==> src/rtl/hazard_control.sv <==
//==============================================================================
// Module      : hazard_control
// Description : Pipeline hazard unit with load-use stall, multi-cycle multiply
//               hold, branch flush and a saturating stall-cycle counter.
// Revision    : 1.0 - initial release
//==============================================================================
`default_nettype none

module hazard_control #(
    parameter int MUL_CYCLES = 4
) (
    input  logic        Clk,
    input  logic        Reset,
    input  logic [4:0]  RSDecode,
    input  logic [4:0]  RTDecode,
    input  logic        UsesRT,
    input  logic        MulStart,
    input  logic        RegWriteExecute,
    input  logic [1:0]  MemReadExecute,
    input  logic [4:0]  DestRegExecute,
    input  logic        BranchTaken,
    output logic        PCWrite,
    output logic        IFIDWrite,
    output logic        IFIDFlush,
    output logic        IDEXBubble,
    output logic        MulBusy,
    output logic [15:0] StallCount
);

    typedef enum logic [0:0] {
        RUN      = 1'b0,
        MUL_BUSY = 1'b1
    } state_t;

    localparam logic [2:0]  c_mul_load = 3'(MUL_CYCLES - 1);
    localparam logic [15:0] c_cnt_max  = 16'hFFFF;

    state_t      state_q, state_d;
    logic [2:0]  cnt_q, cnt_d;
    logic        mul_busy_q, mul_busy_d;
    logic [15:0] stall_count_q, stall_count_d;
    logic        load_use;

    // Register $0 is never a real dependency, so it cannot cause a stall.
    assign load_use = (MemReadExecute != 2'b00) && RegWriteExecute &&
                      (DestRegExecute != 5'd0) &&
                      ((DestRegExecute == RSDecode) ||
                       (UsesRT && (DestRegExecute == RTDecode)));

    always_comb begin
        PCWrite    = 1'b1;
        IFIDWrite  = 1'b1;
        IFIDFlush  = 1'b0;
        IDEXBubble = 1'b0;
        state_d    = state_q;
        cnt_d      = cnt_q;
        if (!Reset) begin
            PCWrite    = 1'b0;
            IFIDWrite  = 1'b0;
            IFIDFlush  = 1'b1;
            IDEXBubble = 1'b1;
            state_d    = RUN;
            cnt_d      = 3'd0;
        end else if (BranchTaken) begin
            PCWrite    = 1'b1;
            IFIDWrite  = 1'b1;
            IFIDFlush  = 1'b1;
            IDEXBubble = 1'b1;
            state_d    = RUN;
            cnt_d      = 3'd0;
        end else if (state_q == MUL_BUSY) begin
            PCWrite    = 1'b0;
            IFIDWrite  = 1'b0;
            IDEXBubble = 1'b1;
            cnt_d      = cnt_q - 3'd1;
            if (cnt_q == 3'd1) begin
                state_d = RUN;
            end
        end else if (load_use) begin
            // Decode is held, so a coincident MulStart is simply reissued later.
            PCWrite    = 1'b0;
            IFIDWrite  = 1'b0;
            IDEXBubble = 1'b1;
        end else if (MulStart) begin
            state_d = MUL_BUSY;
            cnt_d   = c_mul_load;
        end
    end

    always_comb begin
        mul_busy_d    = (state_d == MUL_BUSY);
        stall_count_d = stall_count_q;
        if (!PCWrite && (stall_count_q != c_cnt_max)) begin
            stall_count_d = stall_count_q + 16'd1;
        end
    end

    always_ff @(posedge Clk) begin
        if (!Reset) begin
            state_q       <= RUN;
            cnt_q         <= 3'd0;
            mul_busy_q    <= 1'b0;
            stall_count_q <= 16'd0;
        end else begin
            state_q       <= state_d;
            cnt_q         <= cnt_d;
            mul_busy_q    <= mul_busy_d;
            stall_count_q <= stall_count_d;
        end
    end

    assign MulBusy    = mul_busy_q;
    assign StallCount = stall_count_q;

endmodule

`default_nettype wire

==> config.mk <==
export PLATFORM = ihp-sg13g2
export DESIGN_NAME = hazard_control
export DESIGN_NICKNAME = d
export VERILOG_FILES = /design/src/rtl/hazard_control.sv
export SDC_FILE = /design/constraint.sdc
export NUM_CORES = 1
export LEC_CHECK = 0
export ABC_AREA = 0
export BUFFER_PORTS_ARGS = -buffer_cell sg13g2_buf_1
export CORE_ASPECT_RATIO = 1.2
export CORE_MARGIN = 22
export CORE_UTILIZATION = 30
export CTS_CLUSTER_SIZE = 4
export DETAILED_ROUTE_END_ITERATION = 6
export HOLD_SLACK_MARGIN = 0.12
export PLACE_DENSITY = 0.5
export RECOVER_POWER = 50
export SETUP_SLACK_MARGIN = 0.5
export SLEW_MARGIN = 20
export SYNTH_ARGS = -nofsm -noshare
export SYNTH_HDL_FRONTEND = slang
export SYNTH_SLANG_ARGS = --single-unit
==> constraint.sdc <==
create_clock -name Clk -period 1.6 [get_ports Clk]
set_clock_uncertainty 0.15 [all_clocks]
set_input_delay 0.32 -clock Clk [delete_from_list [all_inputs] [get_ports Clk]]
set_output_delay 0.32 -clock Clk [all_outputs]
set_load 0.05 [all_outputs]
==> impl.org, run 1 <==
** Yosys
- The commonest cells after synthesis are 20 x sg13g2_dfrbpq_1, 17 x sg13g2_inv_1, 16 x sg13g2_a21oi_1.
- Ranking of synthesized cells by area :: sg13g2_dfrbpq_1 41%, sg13g2_a21oi_1 6.1%, sg13g2_xor2_1 6.1%
- Synthesis-stage register bit count :: 20
- Among all flip-flop cells after synthesis, the most frequent one is sg13g2_dfrbpq_1.
- Mapped Avg Cell Area :: approximately 15 um2
- Count of mapped cells out of synthesis :: between 150 and 200
- The largest total area in the synthesized netlist belongs to sg13g2_dfrbpq_1.
- Mapped cell area :: about 2400 um2
- In this run the biggest area consumer among cell types represents roughly two fifths of the synthesized area.
- Warnings from Yosys :: 1
- In this run, distinct cell masters in the synthesized netlist total 32.
- Leading cell type by number of instances after synthesis :: sg13g2_dfrbpq_1
- Part of the Yosys area used for sequential elements :: 41.2%

** GRT
- In the global route stage, overall resource usage came out at about 4.5%.
- Global-route congestion overflow total :: 0
- The number of antenna violations at the first check in global routing was 0.
- Wire length of the first global-routing pass :: between 8000 and 9000 um
- The number of global-route vias before repair came to between 1,000 and 1,500.
- Largest net degree at the start of global routing :: 9

** Timing
- Based on the critical path, the design can be clocked at up to about 610 MHz.
- Clock period minus worst slack :: about 1600 ps
- Max_slew headroom :: between 90% and 100%
- The final max-slew violation count was 0.
- Pins over their fanout limit :: 0
- For the pin with the worst max-slew slack, the measured transition is around 230 ps.
- Final period utilization :: 102%
- Setup repair after global routing could not meet its margin everywhere.
- Summed over all failing endpoints, the final setup total negative slack is -101 ps.
- Final setup violation count :: 3
- Hold Fails Final Rpt :: 0
- Least setup slack across all paths after layout :: -38.5 ps

** Floorplanning
- From left edge to right edge, the die measures 125 um.
- The initial utilization of the core area, before any placement, comes to a little under a third.
- From bottom edge to top edge, the die measures ~140 um.
- Die ar. :: 17,700 um2
- The total area inside the core boundary comes to about 7700 um2.
- The flow inserted 0 tap cells.
- Top-Level Pins :: 44
- The floorplan has 25 rows.

** Worst setup path
- Slowest library cell on the worst path :: sg13g2_nor4_2
- Largest stage delay, worst path :: ~160 ps
- Critical Path Source Type :: input port
- By startpoint and endpoint, the worst setup path is classified as input port to output pin.
- Maximum fanout along the worst path :: 3
- The most critical setup path has its startpoint at RTDecode[0].
- The number of buffers and inverters on the critical path is 3.
- Walking the worst path, the cells encountered are buf_16, xor2_1, nor4_2, a22oi_1, o21ai_1, buf_2, a21oi_2, buf_8.
- Type of element capturing the critical path :: output pin
- STA puts the critical path data required time at roughly 1100 ps.
- Critical path data arrival time :: between 1000 and 1500 ps
- Critical R2R Launch :: StallCount[2]$_SDFFE_PN0P_
- Largest delay contributor family on the critical path :: compound AO/OA/AOI/OAI gates

** Run
- Across the run, the number of max-cap violations was 0.

** Routing
- Dividing the detail-routed wire length by the instance count gives approximately 23 um.
- Routed via count :: 1,339
- DRT antenna net count :: 0
- DR iter-0 viols :: 76
- DRC errors left :: 0
- Wires add up to roughly 5800 um.
- Length of the first detailed-routing pass in iterations :: 4
- After detailed routing, the number of vias per cell comes to about 5.3.

** Worst hold path
- Launch point of the worst hold path :: StallCount[13]$_SDFFE_PN0P_
- The path class of the tightest hold or removal check is flip-flop to flip-flop.

** Cells and area
- Utilization after layout :: a little under half
- Non-Filler Instances :: 255
- Ratio of cells with drive above 1 in the final layout :: ~25%
- In the final design database the tool counted 277 nets.
- Number of antenna cells inserted :: 0
- Layout overhead on the synthesized area :: 53.5%

** Place
- Count of port buffers added during placement :: 43
- HPWL after detailed placement :: roughly 4300 um
- In this run, placement finished with an instance count of 235.
- Routability congestion estimate from global placement :: between 0.5 and 0.6

** Outcome
- Outcome :: finished with violations
- Failing checks :: negative setup slack

** Clocking
- The clock reaches the later pin of the worst-skew pair after 190 ps.
- TritonCTS built the clock tree.
- The root buffer cell chosen for the clock tree is sg13g2_buf_4.
- After clock tree synthesis, the clock-pin slew on the worst setup and hold paths is ~40 ps.
- The clock tree synthesis step divided the H-tree into 2 levels.
- The clock passes through at most 2 buffers.
- Counting every sink on the clock net gives 20.
- Cts bufs inserted :: 5

** Pwr
- The design draws around 1.1 mW.
- Power spread over the standard cell area amounts to roughly 300 nW/um2.
- Max rail drop VDD :: 2050 uV
- Summed over all cells, the static leakage comes to about 270 nW.
[kinds of logic (layout without fill, tap and decap cells)]
logic type	after synthesis	in the layout	share of synthesized area [%]
simple gates	64	64	26.9
compound gates	34	34	14.7
buf+inv	23	102	7.47
flops	20	20	41.2
xor+xnor	13	13	7.93
mux	2	2	1.52
other cells	1	20	0.305
[metrics by stage]
stage	worst slack [ps]	hold WS (ps)	instance area [um2]
2_1_floorplan	-146	130	2560
3_3_place_gp	-86.8	143	3010
3_5_place_dp	-103	141	3010
4_1_cts	-46.8	164	3540
5_1_grt	-103	185	3650
6_report	-38.5	158	3650
[final cells by class]
cell class	instances	area, um2
tie	20	145
clock buffer	8	94.3
inverter	17	111
fill	480	4010
multi-input combinational	113	1300
timing repair buffer	77	998
sequential	20	1000
[cell usage in the layout, fill, tap and decap left out, types with 2 or more instances in the layout]
| master | netlist | final |
|---|---|---|
| sg13g2_nand2b_1 | 2 | 2 |
| sg13g2_and2_1 | 6 | 5 |
| sg13g2_a21oi_1 | 16 | 10 |
| sg13g2_tiehi | 1 | 20 |
| sg13g2_xor2_1 | 10 | 10 |
| sg13g2_buf_16 | 0 | 6 |
| sg13g2_nor4_2 | 2 | 4 |
| sg13g2_inv_1 | 17 | 15 |
| sg13g2_nor2_1 | 9 | 8 |
| sg13g2_nand4_1 | 3 | 3 |
| sg13g2_mux2_1 | 2 | 2 |
| sg13g2_buf_8 | 2 | 12 |
| sg13g2_nor3_2 | 3 | 7 |
| sg13g2_or3_2 | 2 | 2 |
| sg13g2_buf_1 | 2 | 57 |
| sg13g2_nand3b_1 | 2 | 2 |
| sg13g2_buf_4 | 1 | 6 |
| sg13g2_dfrbpq_2 | 0 | 12 |
| sg13g2_a221oi_1 | 4 | 4 |
| sg13g2_nor3_1 | 8 | 4 |
| sg13g2_a21oi_2 | 0 | 6 |
| sg13g2_buf_2 | 1 | 4 |
| sg13g2_o21ai_1 | 8 | 8 |
| sg13g2_nand2_1 | 10 | 10 |
| sg13g2_xnor2_1 | 3 | 3 |
| sg13g2_nand3_1 | 7 | 7 |
| sg13g2_dfrbpq_1 | 20 | 8 |
| sg13g2_or3_1 | 3 | 3 |
| sg13g2_a21o_1 | 5 | 5 |
[power by group]
group / internal, mW / switching (mW)
sequential: 0.683 / 0.00412
clock: 0.136 / 0.123
combinational: 0.0989 / 0.0785
[routing by layer]
metal	wire length [um]	up-vias	global-route usage, %	share of wire [%]
Metal2	3280	581	11.6	56
Metal5	0	-	0	0
Metal3	2440	22	6.93	42
Metal1	-	736	-	-
Metal4	103	0	0.109	1.8
[tightest hold or removal path: stages (launching register included)]
cell             delay, ps
sg13g2_dfrbpq_1        190
sg13g2_a21oi_1          50
sg13g2_nor3_1           40
[timing repair]
action	4_1_cts	5_1_grt
pin swaps	16	13
setup buffers	11	1
resized for setup	48	29
endpoints found under the setup margin	33	36
hold buffers	0	0
[worst paths after layout]
check | endpoint | slack (ps) | cells after the start
setup / recovery | IFIDWrite | -40 | 8
hold / removal | StallCount[13]$_SDFFE_PN0P_ | 160 | 2
setup reg to reg | StallCount[7]$_SDFFE_PN0P_ | 160 | 8
hold reg to reg | StallCount[13]$_SDFFE_PN0P_ | 160 | 2
[sequential cells by signal, indices dropped and copies added, names as in the netlist]
| signal | cells |
|---|---|
| StallCount | 16 |
| cnt_q | 3 |
| MulBusy | 1 |
(Power assumes the default switching activity.)
==> run 2, diff against run 1 <==
Settings changed: CORE_ASPECT_RATIO 1.2 to default, CORE_UTILIZATION 30 to 53, PLACE_DENSITY 0.5 to 0.81.
==> run 2 against run 1 <==
  * The run still ends with negative setup slack unresolved
  * Combinational power hardly changed
  * Cell count is 2.7% higher
  * Register-to-register slack gained 20 ps
  * Sequential power hardly changed
  * Critical path type unchanged
  * Highest routed layer unchanged
==> impl.org, run 2 (synthesized netlist as in run 1, its figures left out) <==
** Clocking
- Clock sink total :: 20 (unchanged)
- Number of buffers inserted by hold repair at cts :: 0 (unchanged)
- Later-pin clock latency in the skew report :: 200 ps (about the same)
- Clock transition at the register clock pins on the worst setup and hold paths after CTS :: 60 ps (+20 ps)
- The total number of H-tree levels was 2 (unchanged).
- Clock tree from TritonCTS :: done
- Cts bufs inserted :: 5 (unchanged)
- Maximum buffer depth of the clock tree :: 2 (unchanged)
- The tree is rooted in a sg13g2_buf_2.

** Worst setup path
- The maximum net fanout on the critical path is 3 (unchanged).
- The worst register-to-register path ends at StallCount[9]$_SDFFE_PN0P_.
- Critical path data arrival time :: 1240 ps (+70 ps)
- Among all stages on the critical path, the largest delay is contributed by sg13g2_nor4_2.
- Data required time at the worst endpoint :: 1130 ps (about the same)
- Type of element capturing the critical path :: output pin
- R2R cell count :: 7 (-1)
- The register-to-register path setup slack came to 180 ps (+20 ps).
- Critical R2R Launch :: StallCount[2]$_SDFFE_PN0P_
- The critical path ends at IFIDWrite.
- STA classifies the critical path startpoint as an input port.
- The worst setup path is of the input port to output pin kind.
- The count of buffering cells on the critical path with inverters included came to 3 (unchanged).
- The kind of cell with the highest combined delay along the critical path is compound AO/OA/AOI/OAI gates.
- The worst stage delay on the critical path was 180 ps (+20 ps).
- The critical path starts at RTDecode[3].
- The signal on the critical path passes through buf_16, xor2_1, nor4_2, a22oi_1, o21ai_1, buf_2, a21oi_2, buf_8.
- The cell count along the critical path was 8 (unchanged).

** Floorplanning
- The die width came to 111 um (-11%).
- The site row count was 17 (-32%).
- The initial standard-cell utilization of the core is 55.5% (+24 points).
- The height of the die is 111 um (-22%).
- Core Area :: 4290 um2 (-44%)
- Die ar. :: 12,300 um2 (-31%)
- Top-Level Pins :: 44 (unchanged)
- The number of tapcells was 0 (unchanged).

** GRT
- The number of global-route vias before repair came to 1,430 (+9.2%).
- The number of antenna violations at the first check in global routing is 0 (unchanged).
- Wire length of the first global-routing pass :: 8780 um (+0.57%)
- Global-route congestion overflow total :: 0 (unchanged)
- Global Route Usage Sum :: 6.46% (+2.0 points)
- The maximum number of pins on one net before global-route repair came to 9 (unchanged).

** Pwr
- Internal Power :: 0.857 mW (-6.6%)
- Max rail drop VDD :: 4030 uV (+97%)
- The combinational group share of total power came to 16.8% (+1.0 points).
- The sequential fraction of design power is 64.7% (+3.6 points).
- Power density over cell area :: 294 nW/um2 (-4.4%)
- Clock Power Share :: 18.4% (-4.7 points)
- The switching component of the power was 0.199 mW (-3.2%).
- Leakage component of the power :: 75.3 nW (-72%)
- Sw Ratio :: 18.8% (+0.54 points)

** Timing
- The pin slew with the least headroom to its limit is 238 ps (+4.56 ps).
- The time the worst path needs with I/O delays and setup was 1710 ps (+74.0 ps).
- Pins over their fanout limit :: 0 (unchanged)
- Final setup violation count :: 8 (+5)
- The final worst-path cycle share came to 107% (+4.6 points).
- Worst hold-check slack :: 157 ps (-0.780 ps)
- Hold Fails Final Rpt :: 0 (unchanged)
- The upper clock frequency limit came to 584 MHz (-4.3%).
- Setup Total Neg Slack :: -702 ps (-601 ps)
- Max_slew headroom :: 90.5% (-0.18 points)
- Pins Over Slew Limit :: 0 (unchanged)
- Setup repair after global routing could not meet its margin everywhere.
- Least setup slack across all paths after layout :: -113 ps (-74.0 ps)

** Place
- Routability congestion estimate from global placement :: 0.605 (+1.5%)
- The standard cell area after detailed placement came to 2990 um2 (-0.54%).
- The placed wire-length estimate after detailed placement came to 4380 um (+1.5%).
- Count of port buffers added during placement :: 43 (unchanged)

** Outcome
- The run finished, with violations left.
- The final reports fail on negative setup slack.

** Cells and area
- Relative to the synthesized area, the layout overhead comes to 50.9%.
- The count of nets after finishing came to 284 (+2.5%).
- The library cell used most frequently in the layout, excluding fill and tap cells, is sg13g2_buf_1.
- The area of all placed cells without fillers came to 3590 um2 (-1.7%).
- Utilization after layout :: 83.8% (+36 points)
- In the layout the commonest cells are 65 x sg13g2_buf_1, 20 x sg13g2_tiehi, 15 x sg13g2_inv_1, 13 x sg13g2_dfrbpq_2, 12 x sg13g2_a21oi_1.
- The number of diodes came to 0 (unchanged).
- The share of cells above drive strength 1 was 22.1% (-3.0 points).
- Max FFs per register :: 16 (unchanged)

** Routing
- DR iter-0 viols :: 178 (+130%)
- Length of the first detailed-routing pass in iterations :: 4 (unchanged)
- WL final :: 6070 um (+4.2%)
- The residual DRC count is 0 (unchanged).
- DRT antenna net count :: 0 (unchanged)
- The routed length per placed instance was 23.2 um (+1.4%).
- The via-per-instance ratio came to 5.74 (+9.3%).
- Routed via count :: 1,504 (+12%)

** Worst hold path
- Hold Path Class :: flip-flop to flip-flop

** Run
- The total of max-cap violations was 0 (unchanged).
## run 2: area by class of cell
class	count	area [um2]
Timing Repair Buffer	84	996
Sequential cell	20	1000
Tie cell	20	145
Clock buffer	8	67.1
Multi-Input combinational cell	113	1260
Fill cell	157	695
Inverter	17	118
## run 2: power groups by stage
stage / clock [mW] / combinational (mW) / sequential (mW)
2_1_floorplan: 0 / 0.0708 / 0.698
3_3_place_gp: 0 / 0.113 / 0.695
3_5_place_dp: 0 / 0.118 / 0.696
4_1_cts: 0.196 / 0.159 / 0.683
5_1_grt: 0.215 / 0.189 / 0.683
6_report: 0.195 / 0.178 / 0.684
## run 2: worst min-delay path, delay by kind of cell (launching register included)
kind,cells,cell delay (ps)
compound gates,1,50
flops,1,200
simple gates,1,30
## run 2: timing repair
item,CTS,global route
setup buffers,14,6
setup endpoints to repair,36,37
pin swaps,14,15
resized for setup,47,25
## run 2: worst min-delay path by stage
stage                                startpoint                          end  slack [ps]  cells after the start
global placement    StallCount[13]$_SDFFE_PN0P_  StallCount[13]$_SDFFE_PN0P_         140                      2
CTS                 StallCount[13]$_SDFFE_PN0P_  StallCount[13]$_SDFFE_PN0P_         160                      2
finish              StallCount[13]$_SDFFE_PN0P_  StallCount[13]$_SDFFE_PN0P_         160                      2
global route        StallCount[13]$_SDFFE_PN0P_  StallCount[13]$_SDFFE_PN0P_         170                      2
floorplan                 cnt_q[2]$_SDFFE_PP0P_        cnt_q[2]$_SDFFE_PP0P_         130                      2
detailed placement  StallCount[13]$_SDFFE_PN0P_  StallCount[13]$_SDFFE_PN0P_         140                      2
## run 2: per-stage QoR
stage          setup WS, ps  std cells  total power [mW]
6_report               -113        262              1.06
3_5_place_dp           -236        234             0.814
3_3_place_gp           -149        234             0.808
4_1_cts               -58.6        256              1.04
2_1_floorplan          -146        176             0.769
5_1_grt                -177        262              1.09
## run 2: layer usage
metal	up-vias	global-route usage, %	wire length [um]
Metal3	66	9.33	2470
Metal2	694	17.6	3230
Metal1	744	-	-
Metal5	-	0	0
Metal4	0	0	376
==> run 3, diff against run 2 <==
Settings changed: BUFFER_PORTS_ARGS -buffer_cell sg13g2_buf_1 to -buffer_cell sg13g2_buf_2.
==> run 3 against run 2 <==
  * The run still ends with negative setup slack unresolved
  * Sequential power about the same
  * Power increased by 0.29%
  * Critical path depth decreased by 1
  * Wire length increased by 3.6%
  * First-iteration DRC count decreased by 17%
  * Die area unchanged
  * Cell count decreased by 2.7%
  * Worst setup slack got worse by 28 ps
  * Core utilization decreased by 0.34 points
  * Critical path type unchanged
==> impl.org, run 3 (synthesized netlist as in run 1, its figures left out) <==
** Timing
- Final period utilization :: 109% (+1.8 points)
- The remaining max-slew budget at the tightest pin came to 90.7% (+0.20 points).
- The upper clock frequency limit was 574 MHz (-1.6%).
- Setup Total Neg Slack :: -383 ps (+320 ps)
- The final-report hold violation count came to 0 (unchanged).
- The post-route worst setup slack was -141 ps (-28.4 ps).
- Unrepaired setup endpoints after global routing :: true
- Worst hold-check slack :: 163 ps (+6.24 ps)
- The time the worst path needs with I/O delays and setup is 1740 ps (+28.4 ps).
- The max-fanout violation count is 0 (unchanged).
- Pins Over Slew Limit :: 0 (unchanged)
- The final number of setup-violating endpoints was 3 (-5).
- Actual slew at the worst max-slew pin :: 233 ps (-5.07 ps)

** Routing
- The final antenna-violating net count is 0 (unchanged).
- Length of the first detailed-routing pass in iterations :: 4 (unchanged)
- The residual DRC count is 0 (unchanged).
- The violation count after the first detailed-route iteration came to 148 (-17%).
- The routed wire length was 6290 um (+3.6%).
- The via-per-instance ratio came to 5.86 (+2.1%).
- Metal4 Wirelength :: 184 um (-51%)
- The Metal3 routed wirelength came to 2580 um (+4.6%).
- The detailed-route via count is 1,495 (-0.60%).
- Avg WL per Cell :: 24.7 um (+6.4%)
- Wire length on Metal2 :: 3520 um (+9.0%)

** GRT
- Number of antenna violations at the first check in global routing :: 0 (unchanged)
- Global-route congestion overflow total :: 0 (unchanged)
- The overall routing resource usage is 6.34% (-0.12 points).
- The wire length of the first global-routing pass came to 8700 um (-0.82%).
- The maximum number of pins on one net before global-route repair is 9 (unchanged).
- The number of global-route vias before repair came to 1,343 (-6.1%).

** Floorplanning
- The die width was 111 um (unchanged).
- Core Rows :: 17 (unchanged)
- Number of tapcells :: 0 (unchanged)
- The initial standard-cell utilization of the core was 55.5% (unchanged).
- Die ar. :: 12,300 um2 (unchanged)
- Die height :: 111 um (unchanged)
- The area of the placeable core came to 4290 um2 (unchanged).
- Top-Level Pins :: 44 (unchanged)

** Worst setup path
- Critical path data arrival time :: 1270 ps (+30 ps)
- The largest individual stage delay along the critical path comes from the cell sg13g2_o21ai_1.
- STA classifies the critical path endpoint as an output pin.
- The maximum net fanout on the critical path was 3 (unchanged).
- The register-to-register path setup slack was 200 ps (+20 ps).
- STA classifies the critical path startpoint as an input port.
- Data required time at the worst endpoint :: 1130 ps (about the same)
- Endpoint of the worst register-to-register path :: StallCount[4]$_SDFFE_PN0P_
- The worst register-to-register path begins at MulBusy$_SDFF_PP0_.
- The number of cell instances on the worst register-to-register path came to 7 (unchanged).
- The critical path is of the input port to output pin type.
- The worst stage delay on the critical path is 210 ps (+30 ps).
- CP Cell Sequence :: buf_16, xor2_1, nor4_2, a22oi_1, o21ai_1, a21oi_2, buf_8

** Cells and area
- In the layout the commonest cells are 46 x sg13g2_buf_1, 20 x sg13g2_tiehi, 20 x sg13g2_buf_2, 15 x sg13g2_inv_1.
- Layout overhead on the synthesized area :: 50.3%
- Max FFs per register :: 16 (unchanged)
- Most common cell after layout, fill and taps aside :: sg13g2_buf_1
- Final cell area excluding filler cells :: 3580 um2 (-0.40%)
- The number of diodes is 0 (unchanged).
- Ratio of cells with drive above 1 in the final layout :: 27.5% (+5.3 points)
- Utilization after layout :: 83.5% (-0.34 points)
- Non-Filler Instances :: 255 (-2.7%)
- Number of nets in the final layout :: 277 (-2.5%)

** Clocking
- Clock tree root driver cell :: sg13g2_buf_2
- Clock sink total :: 20 (unchanged)
- CTS H-tree depth :: 2 (unchanged)
- TritonCTS built the clock tree.
- Cts bufs inserted :: 5 (unchanged)
- Maximum buffer depth of the clock tree :: 2 (unchanged)
- Clock transition at the register clock pins on the worst setup and hold paths after CTS :: 60 ps (about the same)
- Later-pin clock latency in the skew report :: 200 ps (about the same)

** Pwr
- The peak supply drop came to 4710 uV (+17%).
- Total power :: 1.06 mW (+0.29%)
- Power density over cell area :: 296 nW/um2 (+0.70%)
- Leakage component of the power :: 78.6 nW (+4.3%)

** Place
- HPWL after detailed placement :: 4260 um (-2.8%)
- Setup slack at placement :: -160 ps (+76.3 ps)
- Area after DPL :: 3000 um2 (+0.42%)
- Routability congestion estimate from global placement :: 0.611 (+0.89%)
- The cell count after placement is 233 (-0.43%).
- Count of port buffers added during placement :: 43 (unchanged)

** Worst hold path
- The startpoint identified for the worst hold timing path is StallCount[13]$_SDFFE_PN0P_.
- The tightest min-delay check is of the flip-flop to flip-flop type.
- Hold-critical path depth :: 2 (unchanged)
- Endpoint of the worst hold path :: StallCount[13]$_SDFFE_PN0P_

** Run
- Number of maximum-capacitance violations :: 0 (unchanged)

** Outcome
- The flow ran to the end, but the final reports show violations.
- Failing checks :: negative setup slack
run 3: how the worst max path moves through the flow:
stage	startpoint	endpoint	slack [ps]	cells past startpoint
floorplan	DestRegExecute[0]	PCWrite	-150	8
global placement	DestRegExecute[0]	StallCount[13]$_SDFFE_PN0P_	-70	9
detailed placement	DestRegExecute[0]	StallCount[12]$_SDFFE_PN0P_	-160	9
CTS	RTDecode[3]	IFIDWrite	-90	7
global route	RTDecode[3]	IFIDWrite	-210	7
finish	RTDecode[1]	IFIDWrite	-140	7
run 3: area by class of cell:
cell class	instances	area [um2]
Clock buffer	8	67.1
Fill cell	151	709
Inverter	17	111
Multi-Input combinational cell	113	1270
Sequential cell	20	1000
Tie cell	20	145
Timing Repair Buffer	77	987
run 3: metal layers:
layer	part of all wire (%)	up-vias	track usage [%]
Metal1	-	730	-
Metal2	56	704	17.4
Metal4	2.9	2	0
Metal3	41	59	9.04
Metal5	0.095	-	0
run 3: report_power, final:
part           internal, mW  switching (mW)  total, mW
registers             0.678         0.00486      0.683
clock network        0.0833           0.115      0.198
logic                0.0960          0.0818      0.178
run 3: timing repair:
| action | CTS | global route |
|---|---|---|
| gates cloned | 0 | 0 |
| resized for setup | 36 | 17 |
| endpoints found under the setup margin | 25 | 29 |
| setup buffers | 8 | 6 |
| pin swaps | 13 | 14 |
| hold buffers | 0 | 0 |
run 3: worst max-delay path: cells and delay by family:
kind,cells,cell delay [ps]
buf+inv,2,180
xor+xnor,1,120
compound gates,3,490
simple gates,1,160
